## src/rtl/dma_timing_control_if.sv

```systemverilog
// Bus-side signals of the DMA timing/control stage: CPU hold handshake,
// address enables, read/write strobes, READY and the EOP pair.
interface dma_timing_control_if;
  // HRQ rises when the controller wants the bus and stays high until it has returned to idle.
  // No bus cycle starts until HLDA is seen high while HRQ is high, and HLDA dropping after that is ignored.
  // READY low while a strobe is active stretches the transfer, one wait cycle per low sample.
  logic HRQ;
  logic HLDA;
  logic AEN;
  logic ADSTB;
  logic MEMR_N;
  logic MEMW_N;
  logic IOR_N;
  logic IOW_N;
  logic READY;
  logic EOP_IN_N;
  logic EOP_OUT_N;

  modport master (
    output HRQ, AEN, ADSTB, MEMR_N, MEMW_N, IOR_N, IOW_N, EOP_OUT_N,
    input  HLDA, READY, EOP_IN_N
  );

  modport slave (
    input  HRQ, AEN, ADSTB, MEMR_N, MEMW_N, IOR_N, IOW_N, EOP_OUT_N,
    output HLDA, READY, EOP_IN_N
  );
endinterface

```

## src/rtl/dma_timing_control.sv

```systemverilog
// 8237A-style DMA timing/control: hold handshake, S0-S4 sequencing, strobes, TC/EOP.
// Optional compressed timing is built when DMA_COMPRESSED_TIMING_EN is defined.
module dma_timing_control #(
  parameter int COUNT_W = 16,
  parameter int NUM_CH  = 4
) (
  input  logic                  CLK,
  input  logic                  RESET,
  dma_timing_control_if.master  bus,
  input  logic [NUM_CH-1:0]     grant,
  input  logic [NUM_CH-1:0]     dreq_valid,
  input  logic [7:0]            cmd_reg,
  input  logic [6*NUM_CH-1:0]   mode_regs,
  input  logic [COUNT_W-1:0]    cur_count,
  output logic [NUM_CH-1:0]     dack_en,
  output logic [1:0]            active_ch,
  output logic                  cnt_dec,
  output logic [NUM_CH-1:0]     tc,
  output logic [2:0]            dbgState
);

  typedef enum logic [2:0] {
    SI = 3'd0, S0 = 3'd1, S1 = 3'd2, S2 = 3'd3, S3 = 3'd4, SW = 3'd5, S4 = 3'd6
  } dmaState_e;

  dmaState_e state, nextState, contState;
  logic [1:0] grantIdx;
  logic [5:0] modeCh;
  logic [1:0] xferType, xferMode;
  logic       compressed, terminate, eopLatch, unusedBits;
  logic       hrqNxt, aenNxt, adstbNxt, cntDecNxt, eopOutNxt;
  logic       memrNxt, memwNxt, iorNxt, iowNxt, readPhase, writePhase;
  logic [NUM_CH-1:0] dackNxt, tcNxt;

  assign modeCh    = mode_regs[6*active_ch +: 6];
  assign xferType  = modeCh[1:0];
  assign xferMode  = modeCh[5:4];
  // A zero count at S4 means this transfer wraps the counter: it is the last one.
  assign terminate = (cur_count == '0) || eopLatch;
  assign dbgState  = state;

`ifdef DMA_COMPRESSED_TIMING_EN
  assign compressed = cmd_reg[3];
  assign contState  = (compressed && cur_count[7:0] != 8'd0) ? S2 : S1;
  assign unusedBits = ^{cmd_reg[7:4], cmd_reg[1:0], modeCh[3:2]};
`else
  assign compressed = 1'b0;
  assign contState  = S1;
  assign unusedBits = ^{cmd_reg[7:3], cmd_reg[1:0], modeCh[3:2]};
`endif

  always_comb begin
    grantIdx = 2'd0;
    for (int i = 0; i < NUM_CH; i++) begin
      if (grant[i]) grantIdx = 2'(i);
    end
  end

  always_ff @(posedge CLK) begin
    if (RESET) state <= SI;
    else       state <= nextState;
  end

  always_comb begin
    nextState = state;
    unique case (state)
      SI: if (!cmd_reg[2] && grant != '0) nextState = S0;
      S0: begin
        if (grant == '0)   nextState = SI;
        else if (bus.HLDA) nextState = S1;
      end
      S1: nextState = S2;
      S2: begin
        if (compressed) nextState = bus.READY ? S4 : SW;
        else            nextState = S3;
      end
      S3: nextState = bus.READY ? S4 : SW;
      SW: if (bus.READY) nextState = S4;
      S4: begin
        if (terminate)              nextState = SI;
        else if (xferMode == 2'b10) nextState = contState;
        else if (xferMode == 2'b00) nextState = dreq_valid[active_ch] ? contState : SI;
        else                        nextState = SI;
      end
      default: nextState = SI;
    endcase
  end

  always_comb begin
    readPhase  = state inside {S2, S3, SW};
    writePhase = (state inside {S3, SW}) || (state == S2 && compressed);
    hrqNxt     = state != SI;
    aenNxt     = state inside {S1, S2, S3, SW, S4};
    adstbNxt   = state == S1;
    dackNxt    = (state inside {S2, S3, SW, S4}) ? (NUM_CH'(1) << active_ch) : '0;
    memrNxt    = !(readPhase  && xferType == 2'b10);
    iorNxt     = !(readPhase  && xferType == 2'b01);
    iowNxt     = !(writePhase && xferType == 2'b10);
    memwNxt    = !(writePhase && xferType == 2'b01);
    cntDecNxt  = state == S4;
    tcNxt      = (state == S4 && terminate) ? (NUM_CH'(1) << active_ch) : '0;
    eopOutNxt  = !(state == S4 && terminate);
  end

  // Channel is captured only on the S0->S1 step; EOP is remembered until S4 consumes it.
  always_ff @(posedge CLK) begin
    if (RESET) begin
      active_ch <= 2'd0;
      eopLatch  <= 1'b0;
    end else begin
      if (state == S0 && bus.HLDA && grant != '0) active_ch <= grantIdx;
      if (state == S4) eopLatch <= 1'b0;
      else if (state inside {S1, S2, S3, SW} && !bus.EOP_IN_N) eopLatch <= 1'b1;
    end
  end

  always_ff @(posedge CLK) begin
    if (RESET) begin
      bus.HRQ       <= 1'b0;
      bus.AEN       <= 1'b0;
      bus.ADSTB     <= 1'b0;
      bus.MEMR_N    <= 1'b1;
      bus.MEMW_N    <= 1'b1;
      bus.IOR_N     <= 1'b1;
      bus.IOW_N     <= 1'b1;
      bus.EOP_OUT_N <= 1'b1;
      dack_en       <= '0;
      cnt_dec       <= 1'b0;
      tc            <= '0;
    end else begin
      bus.HRQ       <= hrqNxt;
      bus.AEN       <= aenNxt;
      bus.ADSTB     <= adstbNxt;
      bus.MEMR_N    <= memrNxt;
      bus.MEMW_N    <= memwNxt;
      bus.IOR_N     <= iorNxt;
      bus.IOW_N     <= iowNxt;
      bus.EOP_OUT_N <= eopOutNxt;
      dack_en       <= dackNxt;
      cnt_dec       <= cntDecNxt;
      tc            <= tcNxt;
    end
  end

endmodule

```

## src/flat_wrapper.sv

```systemverilog
// flat-port wrapper written by rule: the top's interface ports become plain ports
module dma_timing_control_flat 
#(
  parameter int COUNT_W = 16,
  parameter int NUM_CH  = 4
)
  (CLK, RESET, grant, dreq_valid, cmd_reg, mode_regs, cur_count, dack_en, active_ch, cnt_dec, tc, dbgState, bus_HRQ, bus_AEN, bus_ADSTB, bus_MEMR_N, bus_MEMW_N, bus_IOR_N, bus_IOW_N, bus_EOP_OUT_N, bus_HLDA, bus_READY, bus_EOP_IN_N);
  dma_timing_control_if bus_i ();
  input  logic CLK;
  input  logic RESET;
  input  logic [NUM_CH-1:0] grant;
  input  logic [NUM_CH-1:0] dreq_valid;
  input  logic [7:0] cmd_reg;
  input  logic [6*NUM_CH-1:0] mode_regs;
  input  logic [COUNT_W-1:0] cur_count;
  output logic [NUM_CH-1:0] dack_en;
  output logic [1:0] active_ch;
  output logic cnt_dec;
  output logic [NUM_CH-1:0] tc;
  output logic [2:0] dbgState;
  output wire logic [$bits(bus_i.HRQ)-1:0] bus_HRQ;
  output wire logic [$bits(bus_i.AEN)-1:0] bus_AEN;
  output wire logic [$bits(bus_i.ADSTB)-1:0] bus_ADSTB;
  output wire logic [$bits(bus_i.MEMR_N)-1:0] bus_MEMR_N;
  output wire logic [$bits(bus_i.MEMW_N)-1:0] bus_MEMW_N;
  output wire logic [$bits(bus_i.IOR_N)-1:0] bus_IOR_N;
  output wire logic [$bits(bus_i.IOW_N)-1:0] bus_IOW_N;
  output wire logic [$bits(bus_i.EOP_OUT_N)-1:0] bus_EOP_OUT_N;
  input wire logic [$bits(bus_i.HLDA)-1:0] bus_HLDA;
  input wire logic [$bits(bus_i.READY)-1:0] bus_READY;
  input wire logic [$bits(bus_i.EOP_IN_N)-1:0] bus_EOP_IN_N;
  assign bus_HRQ = bus_i.HRQ;
  assign bus_AEN = bus_i.AEN;
  assign bus_ADSTB = bus_i.ADSTB;
  assign bus_MEMR_N = bus_i.MEMR_N;
  assign bus_MEMW_N = bus_i.MEMW_N;
  assign bus_IOR_N = bus_i.IOR_N;
  assign bus_IOW_N = bus_i.IOW_N;
  assign bus_EOP_OUT_N = bus_i.EOP_OUT_N;
  assign bus_i.HLDA = bus_HLDA;
  assign bus_i.READY = bus_READY;
  assign bus_i.EOP_IN_N = bus_EOP_IN_N;
  dma_timing_control #(.COUNT_W(COUNT_W), .NUM_CH(NUM_CH)) u_core (.CLK(CLK), .RESET(RESET), .bus(bus_i), .grant(grant), .dreq_valid(dreq_valid), .cmd_reg(cmd_reg), .mode_regs(mode_regs), .cur_count(cur_count), .dack_en(dack_en), .active_ch(active_ch), .cnt_dec(cnt_dec), .tc(tc), .dbgState(dbgState));
endmodule
```

## config.mk

```make
export PLATFORM = asap7
export DESIGN_NAME = dma_timing_control_flat
export DESIGN_NICKNAME = d
export VERILOG_FILES = /design/src/rtl/dma_timing_control_if.sv /design/src/rtl/dma_timing_control.sv /design/src/flat_wrapper.sv
export SDC_FILE = /design/constraint.sdc
export NUM_CORES = 1
export LEC_CHECK = 0
export BUFFER_PORTS_ARGS = -buffer_cell BUFx4_ASAP7_75t_R
export CAP_MARGIN = 20
export CORE_ASPECT_RATIO = 1.4
export CORE_MARGIN = 2.5
export CORE_UTILIZATION = 48
export CORNER = TC
export CTS_CLUSTER_DIAMETER = 10
export CTS_CLUSTER_SIZE = 24
export DETAILED_ROUTE_END_ITERATION = 12
export GPL_TIMING_DRIVEN = 0
export PLACE_DENSITY = 0.87
export SLEW_MARGIN = 25
export SYNTH_ARGS = -nofsm -noshare
export SYNTH_HDL_FRONTEND = slang
export SYNTH_SLANG_ARGS = --single-unit
```

## constraint.sdc

```tcl
# times in ps, capacitances in fF
create_clock -name CLK -period 460 [get_ports CLK]
set_input_delay 46 -clock CLK [delete_from_list [all_inputs] [get_ports CLK]]
set_output_delay 46 -clock CLK [all_outputs]
set_load 2 [all_outputs]
```

== Word-level counts from Yosys, hierarchy flattened ==
Cells that the tools add are included.
Cells by class
  $mul: 1
  order comparisons: 1
  equal/unequal tests: 12
  shifts and indexed selects: 2
  mux-type cells: 15
  bitwise gates (word level): 2
  reductions and logical operators: 32
Operator list (count)
  $shiftx 24x6->6: 1
  $mux 3: 7
  $pmux 3 s7: 1
  $logic_not 16->1: 1
  $reduce_bool 4->1: 3
  $eq 3x3->1 const B: 3
  $logic_and 1x1->1: 9
  $mux 2: 4
  $logic_not 1->1: 7
  $eq 3x2->1 const B: 2
  $reduce_bool 3->1: 2
  $reduce_or 2->1: 3
  $reduce_bool 5->1: 1
  $eq 2x2->1 const B: 2
  $logic_not 4->1: 1
  $mul 2x2->4 const A: 1
  $shl 1x2->4 const A: 1
  $eq 3x1->1 const B: 1
  $logic_not 3->1: 1
  $lt 2x3->1 const B: 1
  $ne 3x2->1 const B: 1
  $reduce_and 3->1: 1
  $bmux 1 s2: 1
  $eq 2x1->1 const B: 1
  7 further kinds: 9
Word-level totals
  register bits after elaboration: 23
  bits of input ports: 61
  word-level logic and storage cells: 79

== Longest topological paths before layout ==
  depth after elaboration: 7
  mapped depth: 7
  gate-level depth less buffers: 5

== Least setup slack after synthesis ==
Ideal clock, no wire load.
  path kind: reg2reg
  start: register u_core.state[2] (netlist: u_core.dbgState[2])
  end: register u_core.state[0] (netlist: u_core.dbgState[0])
  setup time: 17.4 ps
  data arrival time: 199.1 ps
  setup slack: 243.5 ps
  stages on the path, launching flop included: 7
  buffers on the path: 1
  cell sequence: DFFHQNx1 BUFx3 AND2x2 AND3x2 AND2x2 OR3x1 OA21x2
On the way
  longest elaborated chain between the ends: 3
RTL lines
  start: declaration: RTL line dma_timing_control.sv:26  | dmaState_e state, nextState, contState;
  start signal: assignment: RTL line dma_timing_control.sv:61  | else state <= nextState;
  $eq 3x1->1 (tied with other cells): RTL line dma_timing_control.sv:66  | unique case (state)
  $ne 3x2->1 (no source line) (tied with other cells)
  $reduce_and 3->1 (no source line)
Parallel ways exist; a longest one is shown, timed or not.
A chain may end at the register's enable or synchronous reset.

== Worst setup path in the final report ==
  start: register u_core.active_ch[0]
  end: output active_ch[0]
RTL lines
  start: declaration: RTL line dma_timing_control.sv:16  | output logic [1:0] active_ch,
  start signal: assignment: RTL line dma_timing_control.sv:111  | if (state == S0 && bus.HLDA && grant != '0) active_ch <= grantIdx;
  end: declaration: RTL line flat_wrapper.sv:17  | output logic [1:0] active_ch;
No word-level cell between the ends.

==> run summary <==
#FFs+latches synth - 23
Power Dens Cells - 5240 nW/um^2
Initial Utilization - 50.7%
nets@finish - 277
most common cell after layout, fill and taps aside - BUFx4
most frequent cells in the layout - 66 x BUFx4, 29 x INVx1, 23 x DFFHQNx1
die area - 121 um^2
placed cell count - 261
pin count of the biggest net entering global routing - 13
cts bufs inserted - 3
routability cong. - 0.528
static leakage - 25.8 nW
Reg clk slew, reported paths - 37 ps
Critical Path End Type - output port
Tcrit/Tclk final - 52.9%
CP delay by family, top - buffers and inverters
Hold Fails Final Rpt - 0
Total Routed Length - 498 um
Core Area - 33.5 um^2
VDD IR-drop max - 2.58 mV
setup_tns - 0 ps
CP Data Required Time - 414 ps
grt ovf - 0
CTS tree - built
Post-Layout Cell Count - 265
CP bufs+invs - 2
total clock sinks - 23
syn_area_per_cell - 0.117 um^2
clock root cell - BUFx2
Die Y - 12.0 um
MaxCap Viol Count - 0
slowest stage cell, crit path - DFFHQNx1
critical path fanouts, max - 9
H-tree levels - 1
share of cells above drive strength 1 - 49.8%
first-pass GRT wire length - 779 um
endpoints failing setup - 0
total vias in the final route - 1461
Clock Skew - 3.91 ps
Clock Tree Buf Depth - 2
crit path kind - reg2out
CP peak stage delay - 67 ps
status - finished, final reports clean
ANT cells - 0
row count - 25
hold buffers post-CTS - 0
max frequency - 4110 MHz
Slew Viols, Final - 0
Via density - 5.51
launching element type of the critical path - register
Seq/Total Area, Yosys - 39.4%
Worst-Margin Slew - 67.4 ps
Detail Placement HPWL - 451 um
DR pass1 iterations - 3
Hold/Removal Path Class - in2reg
Worst-Skew Late Latency - 47 ps
Unique masters post-synth - 28
Net Count, Synth - 206
number of global-route vias before repair - 1532
postcts setup bufs - 0
die width - 10.0 um
drt wl/cell - 1.88 um
# DRC - 0
Mapped Area - 17.0 um^2
Routed Antenna Nets - 0
WP data arrival - 197 ps
Synthesis Warnings - 1
post-cts gate resize count - 0
DR iter-0 viols - 38
final worst path period need - 243 ps
cells after synthesis - 145
Tot GR Track Use - 5.07%
crit path cell chain - INVx1, BUFx4
Rel. slew slack - 78.9%
Port Buffer Count - 66
IO Pins - 83
synthesis-to-finish area growth - 49.9%
unrepaired setup endpoints after global routing - false
[synthesized netlist by cell type]
| cell type | count | share of area (%) |
|---|---|---|
| OR2x2 | 1 | 0.51 |
| INVx1 | 29 | 7.5 |
| INVx5 | 1 | 0.60 |
| AO21x2 | 1 | 0.60 |
| AOI211x1 | 2 | 2.1 |
| NOR2x1 | 4 | 2.1 |
| AND5x1 | 2 | 1.4 |
| AND3x2 | 3 | 1.8 |
| NOR3x1 | 1 | 0.94 |
| BUFx6f | 2 | 1.7 |
| INVx4 | 1 | 0.51 |
| BUFx4f | 1 | 0.69 |
| OA211x2 | 6 | 4.1 |
| AO21x1 | 5 | 2.6 |
| BUFx2 | 3 | 1.3 |
| INVx3 | 1 | 0.43 |
| BUFx3 | 2 | 1.0 |
| AND4x1 | 2 | 1.2 |
| AOI21x1 | 2 | 1.4 |
| OR3x1 | 6 | 3.1 |
| OA21x2 | 5 | 3.0 |
| OR4x1 | 11 | 6.6 |
| AND2x2 | 6 | 3.1 |
| NAND2x1 | 10 | 5.1 |
| DFFHQNx1 | 23 | 39 |
| OAI21x1 | 2 | 1.4 |
| INVx2 | 4 | 1.4 |
| AND3x1 | 9 | 4.6 |
[cell families after synthesis]
| family | Yosys count | share of synthesized area, % |
|---|---|---|
| AND/OR/NAND/NOR | 55 | 30.4 |
| flip-flops | 23 | 39.4 |
| AO/OA/AOI/OAI | 23 | 15.1 |
| buffers and inverters | 44 | 15.1 |
[worst paths after layout]
path | start | to | slack [ps] | depth (start not counted)
max | u_core.active_ch[0] | active_ch[0] | 217 | 2
min | RESET | u_core.bus.HRQ | 15 | 2
max reg2reg | u_core.active_ch[1] | u_core.bus.MEMR_N | 231 | 6
min reg2reg | u_core.eopLatch | u_core.eopLatch | 74 | 2
[sequential cells by signal, indices dropped and copies added (netlist names)]
name / cells
u_core.bus.EOP_OUT_N: 1
u_core.cnt_dec: 1
u_core.bus.MEMW_N: 1
u_core.bus.HRQ: 1
u_core.bus.ADSTB: 1
u_core.eopLatch: 1
u_core.tc: 4
u_core.bus.IOW_N: 1
u_core.bus.MEMR_N: 1
u_core.dack_en: 4
u_core.dbgState: 3
u_core.active_ch: 2
u_core.bus.AEN: 1
u_core.bus.IOR_N: 1
[report_power, final]
| part | leakage, nW | total, mW | internal [mW] | switching (mW) |
|---|---|---|---|---|
| Combinational | 20.5 | 0.0442 | 0.0247 | 0.0194 |
| Clock | 0.273 | 0.0256 | 0.00891 | 0.0167 |
| Sequential | 5.03 | 0.0639 | 0.0626 | 0.00126 |
| Total | 25.8 | 0.134 | 0.0963 | 0.0374 |
[routing by layer]
layer / part of all wire [%] / global-route usage, % / wire [um]
M2: 29 / 8.16 / 146
M3: 48 / 10.5 / 241
M4: 9.6 / 2.09 / 48
M5: 12 / 3.89 / 62
M6: 0 / 0 / 0
M7: 0 / 0 / 0
[worst reg2reg max path, stage delays in order (launching register included)]
cell      delay, ps
DFFHQNx1         56
BUFx3            30
BUFx2            38
NAND2x1          12
OA211x2          39
OA21x2           30
NAND2x1          14
[through the flow]
step	hold WS, ps	setup slack, ps	utilization (%)	area (um^2)	total power [mW]
after floorplan	57.3	243	-	17.0	0.0937
after global routing	14.1	207	76.0	25.5	0.137
after CTS	14.8	217	76.0	25.5	0.134
after global placement	69.9	222	75.2	25.2	0.110
after detailed placement	72.1	222	75.2	25.2	0.111
final	15.1	217	76.0	25.5	0.134
[final cells by class]
| type | instances | area, um^2 |
|---|---|---|
| inverters | 36 | 1.76 |
| multi-input cells | 78 | 7.74 |
| fillers | 191 | 8.03 |
| clock buffers | 4 | 0.292 |
| plain buffers | 8 | 0.802 |
| repair buffers | 66 | 6.74 |
| flip-flops and latches | 23 | 6.71 |
| well taps | 50 | 1.46 |
No activity file was read; power rests on OpenSTA's default activity.
